[src/rtl/i2c_calc_target.sv]
// I2C target front-end for a byte calculator.
// A two-byte write at DEV_ADDR loads operand A then operand B and emits a
// one-cycle op_valid; reads at DEV_ADDR return the calculator result byte,
// reloaded for every byte the master ACKs.
//
// Downstream contract: op_valid is a single-cycle pulse with no ready/back-
// pressure. op_a/op_b are registered and only change at their own write loads,
// so they are stable in the op_valid cycle and remain stable until the next
// load.
module i2c_calc_target #(
    parameter logic [6:0] DEV_ADDR = 7'h2A
) (
    input  logic       clk,
    input  logic       rst_n,
    input  logic       scl_in,
    input  logic       sda_in,
    output logic       sda_oe,
    output logic [7:0] op_a,
    output logic [7:0] op_b,
    output logic       op_valid,
    input  logic [7:0] result,
    output logic       busy
);

    typedef enum logic [2:0] {
        IDLE      = 3'd0,
        ADDR      = 3'd1,
        ADDR_ACK  = 3'd2,
        WRITE     = 3'd3,
        WRITE_ACK = 3'd4,
        READ      = 3'd5,
        READ_ACK  = 3'd6
    } state_t;

    // Synchronized bus lines and their one-cycle-delayed copies.
    logic scl_meta, scl_sync, scl_prev;
    logic sda_meta, sda_sync, sda_prev;

    // Registered FSM state and datapath.
    state_t     state;
    logic [2:0] bit_cnt;
    logic [7:0] shift_reg;
    logic [1:0] byte_idx;
    logic       byte_full;  // eight bits shifted in, waiting for the SCL fall
    logic       rw_bit;
    logic       rd_acked;   // master ACKed a read byte, reload on next fall

    // Next-state values.
    state_t     state_nxt;
    logic [2:0] bit_cnt_nxt;
    logic [7:0] shift_nxt;
    logic [1:0] byte_idx_nxt;
    logic       byte_full_nxt;
    logic       rw_bit_nxt;
    logic       rd_acked_nxt;
    logic       sda_oe_nxt;
    logic [7:0] op_a_nxt;
    logic [7:0] op_b_nxt;
    logic       op_valid_nxt;

    // Bus events derived only from synchronized samples.
    logic start_det, stop_det, scl_rise, scl_fall;

    assign start_det = scl_sync & scl_prev & sda_prev & ~sda_sync;
    assign stop_det  = scl_sync & scl_prev & ~sda_prev & sda_sync;
    assign scl_rise  = scl_sync & ~scl_prev;
    assign scl_fall  = ~scl_sync & scl_prev;

    assign busy = (state != IDLE);

    // Two-flop synchronizers plus delayed copies; reset to an idle (high) bus.
    always_ff @(posedge clk or negedge rst_n) begin
        if (!rst_n) begin
            scl_meta <= 1'b1;
            scl_sync <= 1'b1;
            scl_prev <= 1'b1;
            sda_meta <= 1'b1;
            sda_sync <= 1'b1;
            sda_prev <= 1'b1;
        end else begin
            scl_meta <= scl_in;
            scl_sync <= scl_meta;
            scl_prev <= scl_sync;
            sda_meta <= sda_in;
            sda_sync <= sda_meta;
            sda_prev <= sda_sync;
        end
    end

    // State and datapath registers.
    always_ff @(posedge clk or negedge rst_n) begin
        if (!rst_n) begin
            state     <= IDLE;
            bit_cnt   <= 3'd0;
            shift_reg <= 8'd0;
            byte_idx  <= 2'd0;
            byte_full <= 1'b0;
            rw_bit    <= 1'b0;
            rd_acked  <= 1'b0;
            sda_oe    <= 1'b0;
            op_a      <= 8'd0;
            op_b      <= 8'd0;
            op_valid  <= 1'b0;
        end else begin
            state     <= state_nxt;
            bit_cnt   <= bit_cnt_nxt;
            shift_reg <= shift_nxt;
            byte_idx  <= byte_idx_nxt;
            byte_full <= byte_full_nxt;
            rw_bit    <= rw_bit_nxt;
            rd_acked  <= rd_acked_nxt;
            sda_oe    <= sda_oe_nxt;
            op_a      <= op_a_nxt;
            op_b      <= op_b_nxt;
            op_valid  <= op_valid_nxt;
        end
    end

    // Next-state logic: START/STOP first, then SCL edge handling per state.
    always_comb begin
        state_nxt     = state;
        bit_cnt_nxt   = bit_cnt;
        shift_nxt     = shift_reg;
        byte_idx_nxt  = byte_idx;
        byte_full_nxt = byte_full;
        rw_bit_nxt    = rw_bit;
        rd_acked_nxt  = rd_acked;
        sda_oe_nxt    = sda_oe;
        op_a_nxt      = op_a;
        op_b_nxt      = op_b;
        op_valid_nxt  = 1'b0;

        if (start_det) begin
            state_nxt     = ADDR;
            bit_cnt_nxt   = 3'd0;
            byte_idx_nxt  = 2'd0;
            byte_full_nxt = 1'b0;
            rd_acked_nxt  = 1'b0;
            sda_oe_nxt    = 1'b0;
        end else if (stop_det) begin
            state_nxt  = IDLE;
            sda_oe_nxt = 1'b0;
        end else begin
            case (state)
                ADDR: begin
                    if (scl_rise) begin
                        shift_nxt   = {shift_reg[6:0], sda_sync};
                        bit_cnt_nxt = bit_cnt + 3'd1;
                        if (bit_cnt == 3'd7) byte_full_nxt = 1'b1;
                    end else if (scl_fall && byte_full) begin
                        byte_full_nxt = 1'b0;
                        if (shift_reg[7:1] == DEV_ADDR) begin
                            rw_bit_nxt = shift_reg[0];
                            sda_oe_nxt = 1'b1;
                            state_nxt  = ADDR_ACK;
                        end else begin
                            sda_oe_nxt = 1'b0;
                            state_nxt  = IDLE;
                        end
                    end
                end

                ADDR_ACK: begin
                    if (scl_fall) begin
                        bit_cnt_nxt = 3'd0;
                        if (rw_bit) begin
                            // First read bit goes out on the same fall that ends the ACK.
                            shift_nxt  = result;
                            sda_oe_nxt = ~result[7];
                            state_nxt  = READ;
                        end else begin
                            sda_oe_nxt = 1'b0;
                            state_nxt  = WRITE;
                        end
                    end
                end

                WRITE: begin
                    if (scl_rise) begin
                        shift_nxt   = {shift_reg[6:0], sda_sync};
                        bit_cnt_nxt = bit_cnt + 3'd1;
                        if (bit_cnt == 3'd7) byte_full_nxt = 1'b1;
                    end else if (scl_fall && byte_full) begin
                        byte_full_nxt = 1'b0;
                        state_nxt     = WRITE_ACK;
                        case (byte_idx)
                            2'd0: begin
                                op_a_nxt     = shift_reg;
                                sda_oe_nxt   = 1'b1;
                                byte_idx_nxt = 2'd1;
                            end
                            2'd1: begin
                                op_b_nxt     = shift_reg;
                                op_valid_nxt = 1'b1;
                                sda_oe_nxt   = 1'b1;
                                byte_idx_nxt = 2'd2;
                            end
                            default: begin
                                // Extra bytes are dropped and NACKed.
                                sda_oe_nxt = 1'b0;
                            end
                        endcase
                    end
                end

                WRITE_ACK: begin
                    if (scl_fall) begin
                        sda_oe_nxt  = 1'b0;
                        bit_cnt_nxt = 3'd0;
                        state_nxt   = WRITE;
                    end
                end

                READ: begin
                    if (scl_fall) begin
                        if (bit_cnt == 3'd7) begin
                            sda_oe_nxt   = 1'b0;
                            bit_cnt_nxt  = 3'd0;
                            rd_acked_nxt = 1'b0;
                            state_nxt    = READ_ACK;
                        end else begin
                            shift_nxt   = {shift_reg[6:0], 1'b0};
                            sda_oe_nxt  = ~shift_reg[6];
                            bit_cnt_nxt = bit_cnt + 3'd1;
                        end
                    end
                end

                READ_ACK: begin
                    if (scl_rise) begin
                        if (sda_sync) state_nxt = IDLE;
                        else          rd_acked_nxt = 1'b1;
                    end else if (scl_fall && rd_acked) begin
                        rd_acked_nxt = 1'b0;
                        shift_nxt    = result;
                        sda_oe_nxt   = ~result[7];
                        bit_cnt_nxt  = 3'd0;
                        state_nxt    = READ;
                    end
                end

                default: begin
                    state_nxt = IDLE;
                end
            endcase
        end
    end

endmodule

[config.mk]
export PLATFORM = ihp-sg13g2
export DESIGN_NAME = i2c_calc_target
export DESIGN_NICKNAME = d
export VERILOG_FILES = /design/src/rtl/i2c_calc_target.sv
export SDC_FILE = /design/constraint.sdc
export NUM_CORES = 1
export LEC_CHECK = 0
export BUFFER_PORTS_ARGS = -buffer_cell sg13g2_buf_4
export CAP_MARGIN = 20
export CORE_ASPECT_RATIO = 0.9
export CORE_MARGIN = 20
export CORE_UTILIZATION = 50
export DETAILED_ROUTE_END_ITERATION = 10
export PLACE_DENSITY = 0.75
export SLEW_MARGIN = 5
export SYNTH_ARGS = -nofsm -noshare
export SYNTH_HDL_FRONTEND = slang
export SYNTH_SLANG_ARGS = --single-unit
[constraint.sdc]
create_clock -name clk -period 1.42 [get_ports clk]
set_clock_uncertainty 0.15 [all_clocks]
set_input_delay 0.071 -clock clk [delete_from_list [all_inputs] [get_ports clk]]
set_output_delay 0.071 -clock clk [all_outputs]
set_load 0.03 [all_outputs]
==> flow_summary.toml, run 1 <==
[routing]
route.final.wire_length_um = 6956
avgViaCountPerCell = 5.990
routedWlPerCell_um = 24.24
postRouteAntennaNets = 0
detailedRoute.firstPassIterationCount = 4
vias = 1719
drc = 0
detailedRoute.firstIterationViolations = 124

[setup_path]
timing.critical_path.from_type = "flip-flop"
crit_arrival_ns = 1.33
crit_path_max_incr_delay_ns = 0.23
cp-end-kind = "flip-flop"
path_max_fanout = 8
worstPathBufferInverterCount = 1
critical_path.cell_chain = "buf_2, and2_1, a221oi_1, a21o_1, and4_1, mux2_1"
kind_of_critical_path = "reg -> reg"
worst_path_max_delay_cell = "sg13g2_dfrbpq_2"
critical_path_depth = 6
r2r.worst_path.cells = 6
timing.critical_path.max_delay_family = "compound AO/OA/AOI/OAI gates"
worstPathRequired_ns = 1.38

[place]
dp.final_hpwl_um = 5083
port-buffer-count = 30
place.detailed.instances = 255
placed_cell_area_mm2 = 0.004538
gpl_wtd_cong = 0.4726

[final_layout]
multi_input_comb_area_mm2 = 0.001713
post_layout_nonfiller_instances = 287
fin_nets = 296
diodes = 0
areaGrowthSynthToFinish_pct = 22.46
final.fill_count = 363
post_route_cells_drive_above_1_share = 0.1916
final-seq-area_mm2 = 0.002112
finalInstanceArea_mm2 = 0.004937

[run]
drv.max_cap_violation_count = 0

[die]
dieArea_mm2 = 0.01686
nWellTaps = 0
rows = 21
io_pins = 31
start_util = 0.5398
die_height_um = 125.2
fp.coreArea_mm2 = 0.007468
die_width_um = 134.7

[cts]
path_clk_slew_ns = 0.05
max_root_sink_buffers = 2
cts.root.buffer_cell = "sg13g2_buf_4"
clk_latency_ns = 0.23
clkSinkCount = 43
cts_tree = "done"
cts_max_level = 3
cts_bufs_inserted = 9

[synthesis]
synth.largest_area_cell = "sg13g2_dfrbpq_1"
post_synth.cell_area_avg_um2 = 19.76
yosys_warnings = 1
synth_top_cell_area_share = 0.5225
synthCells = 204
synth.top_cells.by_count = "43 x sg13g2_dfrbpq_1, 37 x sg13g2_mux2_1, 16 x sg13g2_nor2_1"
post_synth_main_area_contributors = "sg13g2_dfrbpq_1 52%, sg13g2_mux2_1 17%, sg13g2_o21ai_1 3.2%, sg13g2_nor2_1 2.9%, sg13g2_buf_16 2.3%"
seq_area_frac_synth = 0.5225
netlist_area_mm2 = 0.004032
post_synth_num_cell_types = 31
synth_most_common_cell = "sg13g2_dfrbpq_1"
postSynthNetCount = 216
ys.flop_type = "sg13g2_dfrbpq_1"
synth.ff_latch_count = 43

[grt]
number_of_global_route_vias_before_repair = 1785
track_usage = 0.05857
grt_remaining_overflow = 0
grt_first_pass_wirelength_um = 10920
grt_antenna_before_repair = 0
pin_count_of_the_biggest_net_entering_global_routing = 9

[sta]
fmax_ghz = 0.7313
pins_over_slew_limit = 0
max_slew.worst_pin.slew_ns = 0.3417
period_share = 0.9630
drv_fanout = 0
slew_margin_rel = 0.8637
hold_viol = 0
period_minus_slack_ns = 1.367
setup-violations-final = 0

[min_path]
hold_path.class = "reg -> reg"
holdPathStages = 0

[pwr]
power.density_cell_area_mw_per_mm2 = 552.7
leakagePower_nw = 192.2
max-vdd-ir-drop_mv = 3.243

[run_status]
outcome = "finished clean"
## layout make-up
type / instances / share of cell area
sequential: 43 / 0.4278
clock inverter: 5 / 0.005513
clock buffer: 9 / 0.02646
timing repair buffer: 77 / 0.1830
inverter: 9 / 0.01029
multi-input combinational: 144 / 0.3469
## where the power goes
part	internal [W]	switching [W]
logic	0.000191	0.000129
registers	0.00180	0.0000917
clock network	0.000243	0.000275
total	0.00223	0.000495
## cells by family (layout without fill, tap and decap cells)
logic type             after synthesis  after routing  synth area share
AND/OR/NAND/NOR                     69             69            0.1557
flip-flops                          43             43            0.5225
multiplexers                        37             37            0.1665
AO/OA/AOI/OAI                       36             36           0.09539
buffers and inverters               17            100           0.05266
XOR/XNOR                             2              2          0.007201
## worst register-to-register path, stage by stage (launching register included)
cell and delay [ns]:
sg13g2_dfrbpq_2 0.23, sg13g2_buf_2 0.12, sg13g2_and2_1 0.11, sg13g2_a221oi_1 0.19, sg13g2_a21o_1 0.13, sg13g2_and4_1 0.20
sg13g2_mux2_1 0.13
## timing repair
| item | 4_1_cts | 5_1_grt |
|---|---|---|
| hold buffers | 11 | 0 |
| pin swaps | 0 | 2 |
| resized for setup | 0 | 5 |
| setup buffers | 1 | 6 |
| endpoints found under the hold margin | 13 | 0 |
| endpoints found under the setup margin | 3 | 14 |
## through the flow
step           setup TNS, ns  worst slack [ns]  utilization  hold slack [ns]  total power [W]
2_1_floorplan              0           0.09953            -         -0.02816         0.002100
3_5_place_dp               0          0.005541       0.6076          0.03449         0.002204
6_report                   0           0.05259       0.6611          0.04952         0.002729
4_1_cts                    0           0.01528       0.6540          0.04958         0.002732
3_3_place_gp        -0.03647          -0.01281       0.6076          0.03444         0.002202
5_1_grt             -0.08009          -0.01710       0.6611          0.05827         0.002825
## layer usage
layer	track usage	up-vias	wire length (um)
Metal1	-	915	-
Metal5	0	-	9
Metal2	0.1418	783	3643
Metal3	0.09728	19	3223
Metal4	0	2	79
## cells in the final DEF (no fill, tap or decap), drive strengths merged
| master | netlist | final |
|---|---|---|
| buf | 8 | 75 |
| xnor2 | 2 | 2 |
| nor3 | 3 | 3 |
| nor2 | 16 | 16 |
| nor2b | 10 | 10 |
| mux2 | 37 | 37 |
| nand2 | 12 | 12 |
| nor4 | 1 | 1 |
| a21o | 6 | 6 |
| dfrbpq | 43 | 43 |
| or2 | 3 | 3 |
| a22oi | 2 | 2 |
| and4 | 2 | 2 |
| nand3b | 3 | 3 |
| dlygate4sd3 | 0 | 11 |
| o21ai | 14 | 14 |
| nand2b | 10 | 10 |
| nand3 | 5 | 5 |
| and2 | 3 | 3 |
| a21oi | 8 | 8 |
| a221oi | 6 | 6 |
| nand4 | 1 | 1 |
| inv | 9 | 14 |
## final timing paths
kind	start	endpoint	slack [ns]
worst max-delay path	state[1]$_DFFE_PN0P_	bit_cnt[0]$_DFFE_PN0P_	0.05
worst min-delay path	sda_meta$_DFF_PN1_	sda_sync$_DFF_PN1_	0.05
worst max register to register	state[1]$_DFFE_PN0P_	bit_cnt[0]$_DFFE_PN0P_	0.05
worst min register to register	sda_meta$_DFF_PN1_	sda_sync$_DFF_PN1_	0.05
max in group asynchronous	rst_n	sda_sync$_DFF_PN1_	0.42
min in group asynchronous	rst_n	bit_cnt[0]$_DFFE_PN0P_	0.27
Power figures use the tool's default switching activity.
==> run 2, diff against run 1 <==
--- a/config.mk
+++ b/config.mk
@@ -12,6 +12,7 @@
 export CORE_UTILIZATION = 50
 export DETAILED_ROUTE_END_ITERATION = 10
 export PLACE_DENSITY = 0.75
+export RECOVER_POWER = 100
 export SLEW_MARGIN = 5
 export SYNTH_ARGS = -nofsm -noshare
 export SYNTH_HDL_FRONTEND = slang
==> run 2 against run 1 <==
Against the previous run: non-clock buffer count did not move; critical path type unchanged; die area unchanged; critical endpoint unchanged; cell area is 2.9% lower; wire length barely moved; critical path depth did not move; first-iteration DRC count unchanged; register-to-register slack about the same; cell count is the same.
==> flow_summary.toml, run 2 (synthesized netlist as in run 1, its figures left out) <==
[run_status]
outcome = "finished clean"

[place]
place_ws_ns = 0.005541
port-buffer-count = 30
gpl_wtd_cong = 0.4726
dp.final_hpwl_um = 5083

[setup_path]
ff2ff_setup_slack_ns = 0.06
cp-end-kind = "flip-flop"
timing.critical_path.from_type = "flip-flop"
startpoint = "state[1]$_DFFE_PN0P_"
kind_of_critical_path = "reg -> reg"
regToRegStartpoint = "state[1]$_DFFE_PN0P_"
worst_path_max_delay_cell = "sg13g2_dfrbpq_2"
worstPathRequired_ns = 1.38
crit_path_max_incr_delay_ns = 0.23
crit_arrival_ns = 1.32
worstPathBufferInverterCount = 1
timing.critical_path.max_delay_family = "compound AO/OA/AOI/OAI gates"
path_max_fanout = 8
critical_path.cell_chain = "buf_2, and2_1, a221oi_1, a21o_1, and4_1, mux2_1"
critical_path.reg2reg.endpoint = "bit_cnt[0]$_DFFE_PN0P_"
r2r.worst_path.cells = 6

[die]
die_width_um = 134.7
rows = 21
fp.coreArea_mm2 = 0.007468
nWellTaps = 0
die_height_um = 125.2
dieArea_mm2 = 0.01686
io_pins = 31
start_util = 0.5398

[final_layout]
most-common-layout-cells = "48 x sg13g2_buf_1, 40 x sg13g2_dfrbpq_1, 37 x sg13g2_mux2_1"
fin_nets = 296
multi_input_comb_area_mm2 = 0.001707
final-seq-area_mm2 = 0.002112
mostFrequentLayoutCell = "sg13g2_buf_1"
final.fill_count = 374
post_route_cells_drive_above_1_share = 0.1150
diodes = 0
finalCoreUtilization = 0.6419
areaGrowthSynthToFinish_pct = 18.90

[cts]
max_root_sink_buffers = 2
path_clk_slew_ns = 0.05
cts_bufs_inserted = 9
cts_max_level = 3
clkSinkCount = 43
cts.root.buffer_cell = "sg13g2_buf_4"
cts_tree = "done"
clk_latency_ns = 0.23

[min_path]
worstHoldStart = "sda_meta$_DFF_PN1_"
hold_path_end = "sda_sync$_DFF_PN1_"
holdPathStages = 0
hold_path.class = "reg -> reg"

[routing]
avgViaCountPerCell = 5.958
vias = 1710
routedWlPerCell_um = 24.25
postRouteAntennaNets = 0
detailedRoute.firstPassIterationCount = 4
detailedRoute.firstIterationViolations = 124
dr_wl_metal3_um = 3210
routed-wl-metal4_um = 99
total_routed_wire_length_on_the_metal2_layer_um = 3640
drc = 0
route.final.wire_length_um = 6959

[grt]
grt_remaining_overflow = 0
number_of_global_route_vias_before_repair = 1785
grt_first_pass_wirelength_um = 10920
pin_count_of_the_biggest_net_entering_global_routing = 9
track_usage = 0.05857
grt_antenna_before_repair = 0

[sta]
period_minus_slack_ns = 1.365
slew_margin_rel = 0.8639
setup_ws_ns = 0.05541
setup-violations-final = 0
period_share = 0.9610
max_slew.worst_pin.slew_ns = 0.3412
hold_viol = 0
fmax_ghz = 0.7328
drv_fanout = 0
pins_over_slew_limit = 0

[pwr]
max-vdd-ir-drop_mv = 3.697
power.density_cell_area_mw_per_mm2 = 567.6
leakagePower_nw = 195.0

[run]
drv.max_cap_violation_count = 0
==> run 2: cell count changes in the layout (fill, tap and decap cells not counted), sizes merged <==
cell and change:
buf -2, dlygate4sd2 +2
==> run 2: per-stage QoR <==
stage	cell area, um^2	total power [W]	hold slack [ns]	std cells	TNS, ns
after detailed placement	4538	0.002204	0.03449	255	0
final	4794	0.002721	0.04928	287	0
after CTS	4884	0.002732	0.04958	281	0
after floorplan	4032	0.002100	-0.02816	204	0
after global routing	4794	0.002822	0.05827	287	-0.08010
after global placement	4538	0.002202	0.03444	255	-0.03647
==> run 2: routing by layer <==
layer	part of all wire	vias up	track usage
Metal1	-	917	-
Metal2	0.52	770	0.1418
Metal3	0.46	21	0.09728
Metal4	0.014	2	0
Metal5	0.0013	-	0
==> run 2: what timing repair did <==
action / CTS / global route
gates resized for setup: 0 / 5
endpoints found under the hold margin: 13 / 0
hold buffers: 11 / 0
gates cloned: 0 / 0
setup buffers: 1 / 6
pin swaps: 0 / 2
setup endpoints to repair: 3 / 14
==> run 2: worst max-delay path by stage <==
stage                                     endpoint  cells past startpoint  slack [ns]
after floorplan           shift_reg[5]$_DFFE_PN0P_                      6         0.1
after global placement        state[2]$_DFFE_PN0P_                      6       -0.01
after detailed placement      state[2]$_DFFE_PN0P_                      6       0.006
after CTS                   bit_cnt[0]$_DFFE_PN0P_                      6        0.02
after global routing      shift_reg[2]$_DFFE_PN0P_                      8       -0.02
final                       bit_cnt[0]$_DFFE_PN0P_                      6        0.06
==> run 2: area by class of cell <==
type / instances / area share
clock buffers: 9 / 0.02725
clock inverters: 5 / 0.005678
inverters: 9 / 0.01060
multi-input cells: 144 / 0.3562
flip-flops and latches: 43 / 0.4406
repair buffers: 77 / 0.1597
==> run 2: where the power goes <==
part	switching [W]	total, W	internal [W]
clock network	0.000271	0.000515	0.000243
logic	0.000128	0.000317	0.000188
registers	0.0000905	0.00189	0.00180
total	0.000490	0.00272	0.00223
==> run 3, diff against run 2 <==
--- a/config.mk
+++ b/config.mk
@@ -10,9 +10,10 @@
 export CORE_ASPECT_RATIO = 0.9
 export CORE_MARGIN = 20
 export CORE_UTILIZATION = 50
+export CTS_CLUSTER_DIAMETER = 200
 export DETAILED_ROUTE_END_ITERATION = 10
 export PLACE_DENSITY = 0.75
-export RECOVER_POWER = 100
+export RECOVER_POWER = 25
 export SLEW_MARGIN = 5
 export SYNTH_ARGS = -nofsm -noshare
 export SYNTH_HDL_FRONTEND = slang
==> constraint.sdc (replaced) <==
create_clock -name clk -period 1.42 [get_ports clk]
set_clock_uncertainty 0.15 [all_clocks]
set_input_delay 0.071 -clock clk [delete_from_list [all_inputs] [get_ports clk]]
set_output_delay 0.071 -clock clk [all_outputs]
set_load 0.02 [all_outputs]
==> run 3 against run 2 <==
Against the previous run: cell count did not move; combinational power barely moved; total power barely moved; clock power about the same; sequential share of layout area down 0.18 points; clock-buffer cell count stayed put; sequential power hardly changed; via count about the same; critical path depth up 2; core utilization grew 0.27 points; critical endpoint is now shift_reg[2]$_DFFE_PN0P_; largest power group unchanged.
==> flow_summary.toml, run 3 (synthesized netlist as in run 1, its figures left out) <==
[setup_path]
critPathMostFrequentCell = "sg13g2_buf_1"
path_max_fanout = 8
cp-end-kind = "flip-flop"
r2r.worst_path.cells = 8
timing.critical_path.from_type = "flip-flop"
crit_end = "shift_reg[2]$_DFFE_PN0P_"
crit_arrival_ns = 1.33
worstPathBufferInverterCount = 3
worst_path_max_delay_cell = "sg13g2_dfrbpq_2"
ff2ff_setup_slack_ns = 0.05
critical_path.reg2reg.endpoint = "shift_reg[2]$_DFFE_PN0P_"
regToRegStartpoint = "state[0]$_DFFE_PN0P_"
timing.critical_path.max_delay_family = "buffers and inverters"
crit_path_max_incr_delay_ns = 0.22
critical_path_depth = 8
startpoint = "state[0]$_DFFE_PN0P_"
kind_of_critical_path = "reg -> reg"
critical_path.cell_chain = "buf_1, nand3b_1, buf_1, o21ai_1, a21oi_1, nor3_2, buf_8, mux2_1"
worstPathRequired_ns = 1.38

[sta]
pins_over_slew_limit = 0
fmax_ghz = 0.7311
drv_fanout = 0
hold_viol = 0
setup-violations-final = 0
period_share = 0.9633
period_minus_slack_ns = 1.368
hold_ws_ns = 0.04946
slew_margin_rel = 0.8632
setup_ws_ns = 0.05212
max_slew.worst_pin.slew_ns = 0.3430

[pwr]
pwr-share-clk = 0.189
pwr-share-comb = 0.116
register_share_of_total_power = 0.695
max-vdd-ir-drop_mv = 3.685
cellInternalPower_w = 0.002231
leakagePower_nw = 194.5
p_sw_frac = 0.1792
power.density_cell_area_mw_per_mm2 = 564.8
total_switching_power_w = 0.0004872
total_design_power_w = 0.002719

[min_path]
hold_path.class = "reg -> reg"

[grt]
track_usage = 0.05857
pin_count_of_the_biggest_net_entering_global_routing = 9
grt_antenna_before_repair = 0
number_of_global_route_vias_before_repair = 1785
grt_remaining_overflow = 0
grt_first_pass_wirelength_um = 10920

[final_layout]
final.fill_count = 373
fin_nets = 296
finalCoreUtilization = 0.6446
mostFrequentLayoutCell = "sg13g2_buf_1"
post_layout_nonfiller_instances = 287
most-common-layout-cells = "46 x sg13g2_buf_1, 40 x sg13g2_dfrbpq_1, 37 x sg13g2_mux2_1"
diodes = 0
post_route_cells_drive_above_1_share = 0.1254
final-seq-area_mm2 = 0.002112
areaGrowthSynthToFinish_pct = 19.40
multi_input_comb_area_mm2 = 0.001713

[cts]
max_root_sink_buffers = 2
cts_tree = "done"
cts_bufs_inserted = 9
cts.root.buffer_cell = "sg13g2_buf_4"
clkSinkCount = 43
cts_max_level = 3
path_clk_slew_ns = 0.05
clk_latency_ns = 0.23

[routing]
routedWlPerCell_um = 24.25
drc = 0
vias = 1709
route.final.wire_length_um = 6959
postRouteAntennaNets = 0
detailedRoute.firstIterationViolations = 126
detailedRoute.firstPassIterationCount = 4
avgViaCountPerCell = 5.955

[die]
start_util = 0.5398
die_height_um = 125.2
io_pins = 31
nWellTaps = 0
fp.coreArea_mm2 = 0.007468
dieArea_mm2 = 0.01686
rows = 21
die_width_um = 134.7

[run_status]
outcome = "finished clean"

[run]
drv.max_cap_violation_count = 0

[place]
dp.final_hpwl_um = 5083
gpl_wtd_cong = 0.4726
place.detailed.instances = 255
place_ws_ns = 0.005541
port-buffer-count = 30
run 3: stage by stage:
stage	TNS, ns	cell area [um^2]
floorplan	0	4032
global placement	-0.03647	4538
detailed placement	0	4538
CTS	0	4884
global route	-0.08009	4814
finish	0	4814
run 3: timing repair:
item / CTS / global route
setup endpoints to repair: 3 / 14
gates resized for setup: 0 / 5
hold buffers: 11 / 0
gates cloned: 0 / 0
setup buffers: 1 / 6
hold endpoints to repair: 13 / 0
pin swaps: 0 / 2
run 3: worst min path at each step:
stage	startpoint	endpoint	slack, ns	depth (start not counted)
finish	sda_meta$_DFF_PN1_	sda_sync$_DFF_PN1_	0.05	0
global route	sda_meta$_DFF_PN1_	sda_sync$_DFF_PN1_	0.06	0
CTS	sda_meta$_DFF_PN1_	sda_sync$_DFF_PN1_	0.05	0
detailed placement	sda_meta$_DFF_PN1_	sda_sync$_DFF_PN1_	0.03	0
global placement	scl_meta$_DFF_PN1_	scl_sync$_DFF_PN1_	0.03	0
floorplan	scl_in	scl_meta$_DFF_PN1_	-0.03	1
run 3: area by class of cell:
| type | count | share of cell area |
|---|---|---|
| Clock inverter | 5 | 0.005654 |
| Inverter | 9 | 0.01055 |
| Multi-Input combinational cell | 144 | 0.3558 |
| Timing Repair Buffer | 77 | 0.1621 |
| Clock buffer | 9 | 0.02714 |
| Sequential cell | 43 | 0.4387 |
run 3: power by group through the flow:
stage                     sequential, W  combinational (W)  clock, W
after global placement          0.00191           0.000292         0
after detailed placement        0.00191           0.000289         0
after global routing            0.00190           0.000341  0.000577
after floorplan                 0.00188           0.000217         0
final                           0.00189           0.000316  0.000513
after CTS                       0.00189           0.000315  0.000527
run 3: routing by layer:
layer   wire (um)  global-route usage  vias to the layer above
Metal1          -                   -                      917
Metal3       3230             0.09728                       18
Metal5          0                   0                        -
Metal4        105                   0                        0
Metal2       3623              0.1418                      774
